**src/rtl/decode_stage_pkg.sv**
```systemverilog
// decode_stage_pkg: shared CPU constants (opcodes, unit encodings, decode
// bundle bit positions), the skid-buffer state type and the stored entry.
package decode_stage_pkg;
    localparam int CPU_XLEN = 32;
    localparam logic [6:0] OP_LUI      = 7'b0110111;
    localparam logic [6:0] OP_AUIPC    = 7'b0010111;
    localparam logic [6:0] OP_JAL      = 7'b1101111;
    localparam logic [6:0] OP_JALR     = 7'b1100111;
    localparam logic [6:0] OP_BRANCH   = 7'b1100011;
    localparam logic [6:0] OP_LOAD     = 7'b0000011;
    localparam logic [6:0] OP_STORE    = 7'b0100011;
    localparam logic [6:0] OP_OP_IMM   = 7'b0010011;
    localparam logic [6:0] OP_OP       = 7'b0110011;
    localparam logic [6:0] OP_MISC_MEM = 7'b0001111;
    localparam logic [6:0] OP_SYSTEM   = 7'b1110011;
    localparam logic [1:0] UNIT_ALU = 2'd0;
    localparam logic [1:0] UNIT_LSU = 2'd1;
    localparam logic [1:0] UNIT_SYS = 2'd2;
    localparam logic [2:0] SUB_ALU_REG = 3'd0;
    localparam logic [2:0] SUB_BRANCH  = 3'd1;
    localparam logic [2:0] SUB_ALU_IMM = 3'd2;
    localparam logic [2:0] SUB_LUI     = 3'd3;
    localparam logic [2:0] SUB_AUIPC   = 3'd4;
    localparam logic [2:0] SUB_JAL     = 3'd5;
    localparam logic [2:0] SUB_JALR    = 3'd6;
    localparam logic [2:0] SUB_LOAD    = 3'd0;
    localparam logic [2:0] SUB_STORE   = 3'd1;
    localparam logic [2:0] SUB_CSR     = 3'd0;
    localparam logic [2:0] SUB_ENV     = 3'd1;
    localparam logic [2:0] SUB_FENCE   = 3'd2;
    localparam int DEC_CALC_J  = 0;
    localparam int DEC_ILLEGAL = 1;
    localparam int DEC_EBREAK  = 2;
    localparam int DEC_ECALL   = 3;
    localparam int DEC_FENCE   = 4;
    localparam int DEC_IMM     = 5;
    localparam int DEC_W       = 15;
    typedef enum logic [1:0] {S_EMPTY, S_ONE, S_TWO} state_t;
    typedef struct packed {
        logic [CPU_XLEN-1:0] pc;
        logic [DEC_W-1:0]    decode;
        logic [CPU_XLEN-1:0] imm;
        logic [4:0]          rs1;
        logic [4:0]          rs2;
        logic [4:0]          rd;
        logic                rd_we;
        logic [11:0]         csr;
    } dec_entry_t;
endpackage

```
**src/rtl/decode_stage_class_dec.sv**
```systemverilog
// class_dec: instruction-class decoder producing the 15-bit decode bundle
// {unit, sub_unit, sel, imm, fence, ecall, ebreak, illegal, calc_j}.
// Ports: in_instr (raw instruction) -> out_decode (bundle).
module class_dec
    import decode_stage_pkg::*;
(
    input  logic [31:0]      in_instr,
    output logic [DEC_W-1:0] out_decode
);
    logic [2:0] w_f3;
    logic [6:0] w_f7;
    logic [1:0] w_unit;
    logic [2:0] w_sub;
    logic [3:0] w_sel;
    logic       w_imm, w_fence, w_ecall, w_ebreak, w_ill, w_calc_j;
    assign w_f3 = in_instr[14:12];
    assign w_f7 = in_instr[31:25];
    always_comb begin
        w_unit   = UNIT_ALU;
        w_sub    = SUB_ALU_REG;
        w_sel    = '0;
        w_imm    = 1'b0;
        w_fence  = 1'b0;
        w_ecall  = 1'b0;
        w_ebreak = 1'b0;
        w_ill    = 1'b0;
        w_calc_j = 1'b0;
        case (in_instr[6:0])
            OP_LUI:    begin w_sub = SUB_LUI; w_imm = 1'b1; end
            OP_AUIPC:  begin w_sub = SUB_AUIPC; w_imm = 1'b1; end
            OP_JAL:    begin w_sub = SUB_JAL; w_calc_j = 1'b1; end
            OP_JALR:   begin w_sub = SUB_JALR; w_calc_j = 1'b1; w_ill = w_f3 != 3'd0; end
            OP_BRANCH: begin w_sub = SUB_BRANCH; w_calc_j = 1'b1; w_sel = {1'b0, w_f3}; w_ill = w_f3[2:1] == 2'b01; end
            OP_LOAD:   begin w_unit = UNIT_LSU; w_sub = SUB_LOAD; w_imm = 1'b1; w_sel = {1'b0, w_f3}; w_ill = w_f3 == 3'd3 || w_f3[2:1] == 2'b11; end
            OP_STORE:  begin w_unit = UNIT_LSU; w_sub = SUB_STORE; w_imm = 1'b1; w_sel = {1'b0, w_f3}; w_ill = w_f3[2] || w_f3[1:0] == 2'b11; end
            OP_OP_IMM: begin w_sub = SUB_ALU_IMM; w_imm = 1'b1; w_sel = {w_f3 == 3'd5 && in_instr[30], w_f3}; end
            OP_OP: begin
                w_sel = {in_instr[30], w_f3};
                w_ill = w_f7 != 7'h00 && !(w_f7 == 7'h20 && (w_f3 == 3'd0 || w_f3 == 3'd5));
            end
            OP_MISC_MEM: begin w_unit = UNIT_SYS; w_sub = SUB_FENCE; w_fence = 1'b1; end
            OP_SYSTEM: begin
                w_unit   = UNIT_SYS;
                w_sub    = w_f3 == 3'd0 ? SUB_ENV : SUB_CSR;
                w_sel    = w_f3 == 3'd0 ? 4'd0 : {1'b0, w_f3};
                w_imm    = w_f3[2];
                w_ecall  = w_f3 == 3'd0 && in_instr[31:7] == 25'h0;
                w_ebreak = w_f3 == 3'd0 && in_instr[31:7] == 25'h2000;
                w_ill    = w_f3 == 3'd4 || (w_f3 == 3'd0 && !(w_ecall || w_ebreak));
            end
            default: w_ill = 1'b1;
        endcase
    end
    assign out_decode = {w_unit, w_sub, w_sel, w_imm, w_fence, w_ecall, w_ebreak, w_ill, w_calc_j};
endmodule

```
**src/rtl/decode_stage_imm_gen.sv**
```systemverilog
// imm_gen: combinational immediate expansion by opcode.
// Ports: in_instr (raw instruction) -> out_imm (XLEN-wide immediate).
module imm_gen
    import decode_stage_pkg::*;
#(
    parameter int XLEN = CPU_XLEN
) (
    input  logic [31:0]     in_instr,
    output logic [XLEN-1:0] out_imm
);
    logic w_s;
    assign w_s = in_instr[31];
    always_comb begin
        out_imm = '0;
        case (in_instr[6:0])
            OP_LOAD, OP_OP_IMM, OP_JALR: out_imm = {{(XLEN-12){w_s}}, in_instr[31:20]};
            OP_STORE:         out_imm = {{(XLEN-12){w_s}}, in_instr[31:25], in_instr[11:7]};
            OP_BRANCH:        out_imm = {{(XLEN-12){w_s}}, in_instr[7], in_instr[30:25], in_instr[11:8], 1'b0};
            OP_LUI, OP_AUIPC: out_imm = {{(XLEN-31){w_s}}, in_instr[30:12], 12'b0};
            OP_JAL:           out_imm = {{(XLEN-20){w_s}}, in_instr[19:12], in_instr[20], in_instr[30:21], 1'b0};
            OP_SYSTEM:        out_imm = in_instr[14] ? XLEN'(in_instr[19:15]) : '0;
            default:          out_imm = '0;
        endcase
    end
endmodule

```
**src/rtl/decode_stage.sv**
```systemverilog
// decode_stage: fetch->execute decode stage with a 2-entry skid buffer so
// out_ready never reaches in_ready combinationally.
// Ports: clk, rst (async active-high); in_valid/in_ready/in_pc/in_instr from
// fetch; flush from execute; out_valid/out_ready and the head entry fields
// (out_pc, out_decode, out_imm, out_rs1/rs2/rd, out_rd_we, out_csr) to
// execute; perf_stall_in/perf_stall_out stall counters.
// Optional: DECODE_STAGE_PERF_EN enables the stall counters (else tied to 0).
// XLEN must equal CPU_XLEN, which sizes the stored entry.
module decode_stage
    import decode_stage_pkg::*;
#(
    parameter int XLEN   = CPU_XLEN,
    parameter int PERF_W = 32
) (
    input  logic              clk,
    input  logic              rst,
    input  logic              in_valid,
    output logic              in_ready,
    input  logic [XLEN-1:0]   in_pc,
    input  logic [31:0]       in_instr,
    input  logic              flush,
    output logic              out_valid,
    input  logic              out_ready,
    output logic [XLEN-1:0]   out_pc,
    output logic [DEC_W-1:0]  out_decode,
    output logic [XLEN-1:0]   out_imm,
    output logic [4:0]        out_rs1,
    output logic [4:0]        out_rs2,
    output logic [4:0]        out_rd,
    output logic              out_rd_we,
    output logic [11:0]       out_csr,
    output logic [PERF_W-1:0] perf_stall_in,
    output logic [PERF_W-1:0] perf_stall_out
);
    state_t           r_state, w_next;
    dec_entry_t       r_head, r_tail, w_new;
    logic [XLEN-1:0]  w_imm;
    logic [DEC_W-1:0] w_cls, w_dec;
    logic             w_acc, w_emit, w_load_head, w_load_tail, w_shift, w_rd_we;
    imm_gen #(.XLEN(XLEN)) u_imm (.in_instr(in_instr), .out_imm(w_imm));
    class_dec u_dec (.in_instr(in_instr), .out_decode(w_cls));
    // Non-32-bit encodings are illegal on top of whatever the decoder says.
    assign w_dec = {w_cls[DEC_W-1:DEC_ILLEGAL+1], w_cls[DEC_ILLEGAL] | (in_instr[1:0] != 2'b11), w_cls[DEC_ILLEGAL-1:0]};
    assign w_rd_we = !(in_instr[6:0] == OP_BRANCH || in_instr[6:0] == OP_STORE || w_dec[DEC_FENCE] ||
                       w_dec[DEC_ECALL] || w_dec[DEC_EBREAK] || w_dec[DEC_ILLEGAL] || in_instr[11:7] == 5'd0);
    assign w_new = '{pc: in_pc, decode: w_dec, imm: w_imm, rs1: in_instr[19:15], rs2: in_instr[24:20],
                     rd: in_instr[11:7], rd_we: w_rd_we, csr: in_instr[31:20]};
    assign in_ready  = r_state != S_TWO && !rst;
    assign out_valid = r_state != S_EMPTY;
    assign w_acc     = in_valid && in_ready;
    assign w_emit    = out_valid && out_ready;
    always_comb begin
        w_next      = r_state;
        w_load_head = 1'b0;
        w_load_tail = 1'b0;
        w_shift     = 1'b0;
        case (r_state)
            S_EMPTY: begin
                w_next      = w_acc ? S_ONE : S_EMPTY;
                w_load_head = w_acc;
            end
            S_ONE: begin
                w_next      = (w_acc && !w_emit) ? S_TWO : (!w_acc && w_emit) ? S_EMPTY : S_ONE;
                w_load_head = w_acc && w_emit;
                w_load_tail = w_acc && !w_emit;
            end
            S_TWO: begin
                w_next  = w_emit ? S_ONE : S_TWO;
                w_shift = w_emit;
            end
            default: w_next = S_EMPTY;
        endcase
        if (flush) begin
            w_next      = S_EMPTY;
            w_load_head = 1'b0;
            w_load_tail = 1'b0;
            w_shift     = 1'b0;
        end
    end
    always_ff @(posedge clk or posedge rst) begin
        if (rst) begin
            r_state <= S_EMPTY;
            r_head  <= '0;
            r_tail  <= '0;
        end else begin
            r_state <= w_next;
            if (w_load_head) r_head <= w_new;
            else if (w_shift) r_head <= r_tail;
            if (w_load_tail) r_tail <= w_new;
        end
    end
    assign out_pc     = r_head.pc;
    assign out_decode = r_head.decode;
    assign out_imm    = r_head.imm;
    assign out_rs1    = r_head.rs1;
    assign out_rs2    = r_head.rs2;
    assign out_rd     = r_head.rd;
    assign out_rd_we  = r_head.rd_we;
    assign out_csr    = r_head.csr;
`ifdef DECODE_STAGE_PERF_EN
    logic [PERF_W-1:0] r_stall_in, r_stall_out;
    always_ff @(posedge clk or posedge rst) begin
        if (rst) begin
            r_stall_in  <= '0;
            r_stall_out <= '0;
        end else begin
            if (in_valid && !in_ready) r_stall_in <= r_stall_in + PERF_W'(1);
            if (out_valid && !out_ready) r_stall_out <= r_stall_out + PERF_W'(1);
        end
    end
    assign perf_stall_in  = r_stall_in;
    assign perf_stall_out = r_stall_out;
`else
    assign perf_stall_in  = '0;
    assign perf_stall_out = '0;
`endif
endmodule

```
**config.mk**
```make
export PLATFORM = ihp-sg13g2
export DESIGN_NAME = decode_stage
export DESIGN_NICKNAME = d
export VERILOG_FILES = /design/src/rtl/decode_stage_pkg.sv /design/src/rtl/decode_stage_class_dec.sv /design/src/rtl/decode_stage_imm_gen.sv /design/src/rtl/decode_stage.sv
export SDC_FILE = /design/constraint.sdc
export NUM_CORES = 1
export LEC_CHECK = 0
export ABC_CLOCK_PERIOD_IN_PS = 4800
export BUFFER_PORTS_ARGS = -buffer_cell sg13g2_buf_2
export CAP_MARGIN = 25
export CORE_MARGIN = 17
export CORE_UTILIZATION = 49
export DETAILED_ROUTE_END_ITERATION = 8
export PLACE_DENSITY_LB_ADDON = 0.2
export SYNTH_ARGS = -nofsm -noshare
export SYNTH_HDL_FRONTEND = slang
export SYNTH_SLANG_ARGS = --single-unit
```
**constraint.sdc**
```tcl
create_clock -name clk -period 4.8 [get_ports clk]
set_clock_uncertainty 0.05 [all_clocks]
set_input_delay 0.96 -clock clk [delete_from_list [all_inputs] [get_ports clk]]
set_output_delay 0.96 -clock clk [all_outputs]
set_load 0.02 [all_outputs]
```
==> impl_metrics.tcl, run 1 <==
set metrics [dict create \
    outcome "finished clean" \
    die-area_mm2 0.05038 \
    maxClockFrequency_ghz 0.3963 \
    portBuffers 177 \
    numCtsBuffers 31 \
    ctsHoldBuffers 0 \
    numPlacedInstances 1180 \
    synth_cell_types 36 \
    coreArea_mm2 0.03521 \
    wl_per_cell_um 31.49 \
    drv_fanout 0 \
    htreeDepth 2 \
    post-dp-hpwl_um 29880 \
    synthToLayoutAreaGrowth_pct 16.98 \
    io_pins 242 \
    design_area_mm2 0.02079 \
    initial_core_util 0.5049 \
    yosysSeqAreaShare 0.5678 \
    switching_share 0.1801 \
    routedLengthmetal2_um 19450 \
    drc 0 \
    cp-end-kind "register" \
    setup_violations 0 \
    reg2reg_to "out_pc[3]" \
    dieHeight_um 224.5 \
    r2r_slack_ns 2.80 \
    ant_nets 0 \
    cts_root_buf "buf_8" \
    rsz0062_at_grt "no" \
    first_iter_violations 463 \
    metal4WireLength_um 594 \
    power_frac_comb 0.093 \
    synth_area_per_cell_um2 18.44 \
    reg2regPathDepth 9 \
    routed_wl_um 38230 \
    via_per_inst 6.278 \
    slew_violations 0 \
    grt_overflow 0 \
    intPower_uw 3671 \
    place_area_mm2 0.01940 \
    synth.area.top_cells "dfrbpq_1 57%, mux2_1 9.9%, nand2_1 7.6%, o21ai_1 5.2%, a22oi_1 4.6%" \
    cts_resized 0 \
    synth_area_mm2 0.01778 \
    fin_crit_ns 2.524 \
    yosysWarnings 1 \
    grtUsageTotal 0.09869 \
    cts.sinks 206 \
    synth_top_area_share 0.5678 \
    ys_ff_latch 206 \
    num_tap_cells 0 \
    seqCellArea_mm2 0.01009 \
    relSlewSlack 0.7759 \
    crit_fanout 8 \
    clock_latency_ns 0.30 \
    clkPwrFrac 0.315 \
    fill_cells 1822 \
    clkSlewWorstSetupHoldPaths_ns 0.03 \
    reg2reg_from "r_state[0]" \
    grt_pass1_vias 8189 \
    holdPathStages 2 \
    seqPwrFrac 0.592 \
    finalCritPeriodShare 0.5258 \
    dr.pass1.iters 4 \
    vias 7622 \
    syn-instance-count 964 \
    antenna_found_initial 0 \
    gp_congestion 0.5618 \
    route.metal3.wl_um 18180 \
    cts_max_path_buffers 3 \
    hold_path_startpoint "r_tail[10]" \
    finalHoldViolCount 0 \
    maxCapViolCount 0 \
    n_antenna_cell 0 \
    critPathKind "input port to register" \
    worstSetupStartpointType "input port" \
    post-cts-setup-buffer-count 0 \
    worstPathRequired_ns 4.93 \
    tns_ns 0 \
    cts_tree "built" \
    drive_gt1_frac 0.1820 \
    power_leakage_uw 1.034 \
    synth_largest_area_cell "dfrbpq_1" \
    cp.arrival_ns 2.65 \
    switchingPower_uw 806.4 \
    hold_end "r_tail[10]" \
    die_w_um 224.5 \
    grt_max_degree 9 \
    grt_pass1_wl_um 58460 \
    rows 49 \
    tightest_slew_ns 0.5619 \
    nets 1282 \
    hold_path.class "register to register" \
    final_cells 1214 \
    ir_worst_vdd_mv 6.799 \
    p_per_area_mw_per_mm2 215.4 \
    multi_input_area_mm2 0.006343 \
]
## registers in the layout (all words and copies together), names as in the netlist
signal      cells
out_csr         8
out_decode     15
out_imm        32
out_pc         32
out_rd          5
out_rd_we       1
out_rs1         5
out_rs2         4
r_state         2
r_tail        102
## layout by cell type, fill, tap and decap left out, drive strengths merged
| master | Yosys | routed |
|---|---|---|
| nor2 | 17 | 17 |
| nand3b | 1 | 1 |
| tielo | 1 | 64 |
| and2 | 11 | 11 |
| mux2 | 97 | 97 |
| nor3 | 8 | 8 |
| nand2 | 187 | 187 |
| or4 | 4 | 4 |
| a21o | 6 | 6 |
| a221oi | 5 | 5 |
| a22oi | 75 | 75 |
| nand4 | 4 | 4 |
| xor2 | 2 | 2 |
| nor2b | 7 | 7 |
| or2 | 6 | 6 |
| and3 | 4 | 4 |
| nand2b | 15 | 15 |
| nor4 | 11 | 11 |
| buf | 139 | 325 |
| a21oi | 34 | 34 |
| o21ai | 102 | 102 |
| inv | 11 | 12 |
| or3 | 1 | 1 |
| nand3 | 8 | 8 |
| dfrbpq | 206 | 206 |
| and4 | 2 | 2 |
## power groups by stage
stage | combinational (uW) | sequential, uW | clock [uW]
after detailed placement | 413 | 2670 | 0
after global placement | 409 | 2670 | 0
after CTS | 418 | 2650 | 1420
final | 417 | 2650 | 1410
after floorplan | 211 | 2730 | 0
after global routing | 457 | 2670 | 1480
## logic make-up (layout without fill, tap and decap cells)
family | count (synthesis) | count (layout) | share of synthesized area
flip-flops | 206 | 206 | 0.5678
buffers and inverters | 150 | 337 | 0.07503
multiplexers | 97 | 97 | 0.09903
other | 1 | 64 | 0.0004084
AND/OR/NAND/NOR | 286 | 286 | 0.1319
XOR/XNOR | 2 | 2 | 0.001633
AO/OA/AOI/OAI | 222 | 222 | 0.1242
## how the worst max path moves through the flow
stage | from | to | slack, ns | cells after the start
6_report | flush | out_pc[3] | 2.28 | 10
5_1_grt | out_ready | r_tail[106] | 2.12 | 7
4_1_cts | out_ready | r_tail[106] | 2.26 | 7
3_5_place_dp | out_ready | r_tail[106] | 1.93 | 7
3_3_place_gp | rst | r_tail[75] | 2.02 | 7
2_1_floorplan | rst | out_csr[10] | 0.09 | 1
## metal layers
layer	vias up	GRT usage	part of all wire
Metal1	3889	-	-
Metal2	3603	0.2342	0.51
Metal3	130	0.1675	0.48
Metal4	0	0	0.016
Metal5	-	0	0
## synth_stat cells (all sizes together)
| master | number |
|---|---|
| nand2 | 187 |
| nor2 | 17 |
| nand3 | 8 |
| a22oi | 75 |
| and4 | 2 |
| o21ai | 102 |
| or4 | 4 |
| a21oi | 34 |
| xor2 | 2 |
| buf | 139 |
| tielo | 1 |
| or3 | 1 |
| nand4 | 4 |
| nor2b | 7 |
| or2 | 6 |
| nor3 | 8 |
| nand2b | 15 |
| a21o | 6 |
| mux2 | 97 |
| and2 | 11 |
| nand3b | 1 |
| and3 | 4 |
| nor4 | 11 |
| dfrbpq | 206 |
| inv | 11 |
| a221oi | 5 |
## metrics by stage
step             util  hold slack (ns)  total power [uW]  setup slack (ns)
6_report       0.5907           0.2326              4479             2.276
5_1_grt        0.5907           0.2471              4601             2.118
4_1_cts        0.5907           0.2345              4489             2.256
3_5_place_dp   0.5510           0.2271              3083             1.930
3_3_place_gp   0.5510           0.2206              3076             2.020
2_1_floorplan       -           0.2106              2942           0.09145
## worst max-delay path: stages
cell and delay, ns:
buf_2 0.09, nand2b_1 0.15, nor2_2 0.21, buf_1 0.24, buf_1 0.21, buf_1 0.19, buf_1 0.19, buf_1 0.21
a22oi_1 0.12, nand2_1 0.06
## area by class of cell
type,count,area share
flip-flops and latches,206,0.4853
inverters,11,0.002879
tie cells,64,0.02234
clock buffers,33,0.06675
clock inverters,1,0.0003490
multi-input cells,607,0.3050
repair buffers,292,0.1174
Power figures use the tool's default switching activity.
==> run 2, diff against run 1 <==
ABC_AREA = 1   (was unset)
ABC_CLOCK_PERIOD_IN_PS = 2100   (was 4800)
clock period = 2.1 ns   (was 4.8 ns; I/O delays follow)
==> impl_metrics.tcl, run 2 <==
set metrics [dict create \
    io_pins 242 \
    num_tap_cells 0 \
    relSlewSlack 0.8631 \
    yosysSeqAreaShare 0.5809 \
    via_per_inst 5.855 \
    top_register "r_tail" \
    htreeDepth 2 \
    grt_pass1_vias 8135 \
    die_w_um 222.3 \
    finalHoldViolCount 0 \
    n_antenna_cell 0 \
    synth_top_area_share 0.5809 \
    cts_root_buf "buf_8" \
    reg2reg_from "r_state[0]" \
    cts_max_path_buffers 3 \
    cp.arrival_ns 1.85 \
    ys_ff_latch 206 \
    synth_area_per_cell_um2 16.81 \
    cts_resized 0 \
    grt_overflow 0 \
    synth_area_mm2 0.01738 \
    synth-main-ff-cell "dfrbpq_1" \
    setup_violations 0 \
    final_cell_mix "206 x dfrbpq_1, 191 x buf_2, 133 x nand2_1" \
    finalCritPeriodShare 0.8227 \
    numCtsBuffers 31 \
    r2r_slack_ns 0.37 \
    design_area_mm2 0.02078 \
    largest_reg_flops 102 \
    clock_latency_ns 0.30 \
    post-dp-hpwl_um 30260 \
    slew_violations 0 \
    first_iter_violations 376 \
    worstPathRequired_ns 2.22 \
    ir_worst_vdd_mv 16.98 \
    fin_crit_ns 1.728 \
    synth_largest_area_cell "dfrbpq_1" \
    vias 7647 \
    dr.pass1.iters 4 \
    rsz0062_at_grt "no" \
    syn-instance-count 1034 \
    drive_gt1_frac 0.1884 \
    clkSlewWorstSetupHoldPaths_ns 0.03 \
    portBuffers 177 \
    holdPathStages 2 \
    cts.sinks 206 \
    place_area_mm2 0.01938 \
    crit_fanout 8 \
    coreArea_mm2 0.03476 \
    maxCapViolCount 0 \
    tns_ns 0 \
    synthToLayoutAreaGrowth_pct 19.58 \
    grt_max_degree 9 \
    grt_pass1_wl_um 56850 \
    post-route-util 0.5977 \
    routed_wl_um 38290 \
    tightest_slew_ns 0.3433 \
    ant_nets 0 \
    ctsHoldBuffers 0 \
    final_common_cell "dfrbpq_1" \
    worstSetupStartpointType "register" \
    drv_fanout 0 \
    gp_congestion 0.5380 \
    cp-end-kind "register" \
    die-area_mm2 0.04942 \
    yosys.cell_count.top_type "dfrbpq_1" \
    wl_per_cell_um 29.32 \
    p_per_area_mw_per_mm2 512.4 \
    dieHeight_um 222.3 \
    initial_core_util 0.4999 \
    cts_tree "built" \
    hold_path_startpoint "r_tail[55]" \
    grtUsageTotal 0.09906 \
    yosysWarnings 1 \
    antenna_found_initial 0 \
    synth_cell_types 26 \
    post-cts-setup-buffer-count 0 \
    reg2reg_to "r_tail[25]" \
    power_leakage_uw 1.010 \
    rows 49 \
    maxClockFrequency_ghz 0.5788 \
    synth.area.top_cells "dfrbpq_1 58%, o21ai_1 6.1%, nand2_1 5.6%, mux2_1 5.2%, a22oi_1 5.2%" \
    critPathKind "register to register" \
    hold_end "r_tail[55]" \
    netlist_top_cells_count "206 x dfrbpq_1, 133 x nand2_1, 119 x inv_1" \
    nets 1374 \
    reg2regPathDepth 10 \
    drc 0 \
    outcome "finished clean" \
    hold_path.class "register to register" \
]
==> run 2: changes by cell type after synthesis, sizes merged, moves of 12 or more <==
cell,delta
a21oi,+19
buf,-12
inv,+112
mux2,-46
nand2,-51
nand3,+25
nor2,+52
o21ai,+15
==> run 2: worst max path at each step <==
stage	start	endpoint	slack [ns]
final	r_state[0]	r_tail[25]	0.37
after global routing	r_state[0]	r_tail[41]	0.21
after CTS	r_state[0]	r_tail[67]	0.36
after detailed placement	flush	r_tail[67]	0.12
after global placement	rst	out_imm[22]	0.30
after floorplan	rst	out_csr[10]	0.52
==> run 2: through the flow <==
stage / std cells / hold slack (ns) / total power, uW / setup WS [ns]
after floorplan: 1097 / 0.2184 / 6980 / 0.5178
after global placement: 1270 / 0.2309 / 7442 / 0.3002
after detailed placement: 1272 / 0.2359 / 7467 / 0.1208
after CTS: 1306 / 0.2439 / 10670 / 0.3569
after global routing: 1306 / 0.2466 / 10950 / 0.2063
final: 1306 / 0.2414 / 10650 / 0.3723
==> run 2: critical path: stages, from the launching register on <==
cell and delay [ns]:
dfrbpq_1 0.19, inv_1 0.06, a21oi_1 0.10, nand2_1 0.10, nor2_1 0.25, buf_8 0.14, buf_1 0.21, buf_1 0.18
buf_1 0.18, nor2_1 0.06, a21oi_1 0.08
==> run 2: area by class of cell <==
type,count,area (um^2)
Fill cell,1790,13980
Sequential cell,206,10090
Inverter,123,682.2
Clock inverter,1,7.258
Multi-Input combinational cell,577,5552
Tie cell,64,464.5
Clock buffer,33,1388
Timing Repair Buffer,302,2593
==> run 2: power by group <==
group | internal (uW) | switching (uW)
sequential | 6090 | 205
clock | 2100 | 1110
combinational | 455 | 683
==> run 2: logic make-up after synthesis <==
logic type / after synthesis / share of synthesized area
DFF: 206 / 0.5809
buffers and inverters: 250 / 0.09932
AOI/OAI and AO/OA: 258 / 0.1443
and+or+nand+nor: 268 / 0.1218
muxes: 51 / 0.05337
other: 1 / 0.0004177
==> run 2: metal layers <==
layer,part of all wire,track usage,wire [um]
Metal5,0,0,0
Metal4,0.023,0.001600,874
Metal2,0.51,0.2334,19370
Metal3,0.47,0.1678,18050
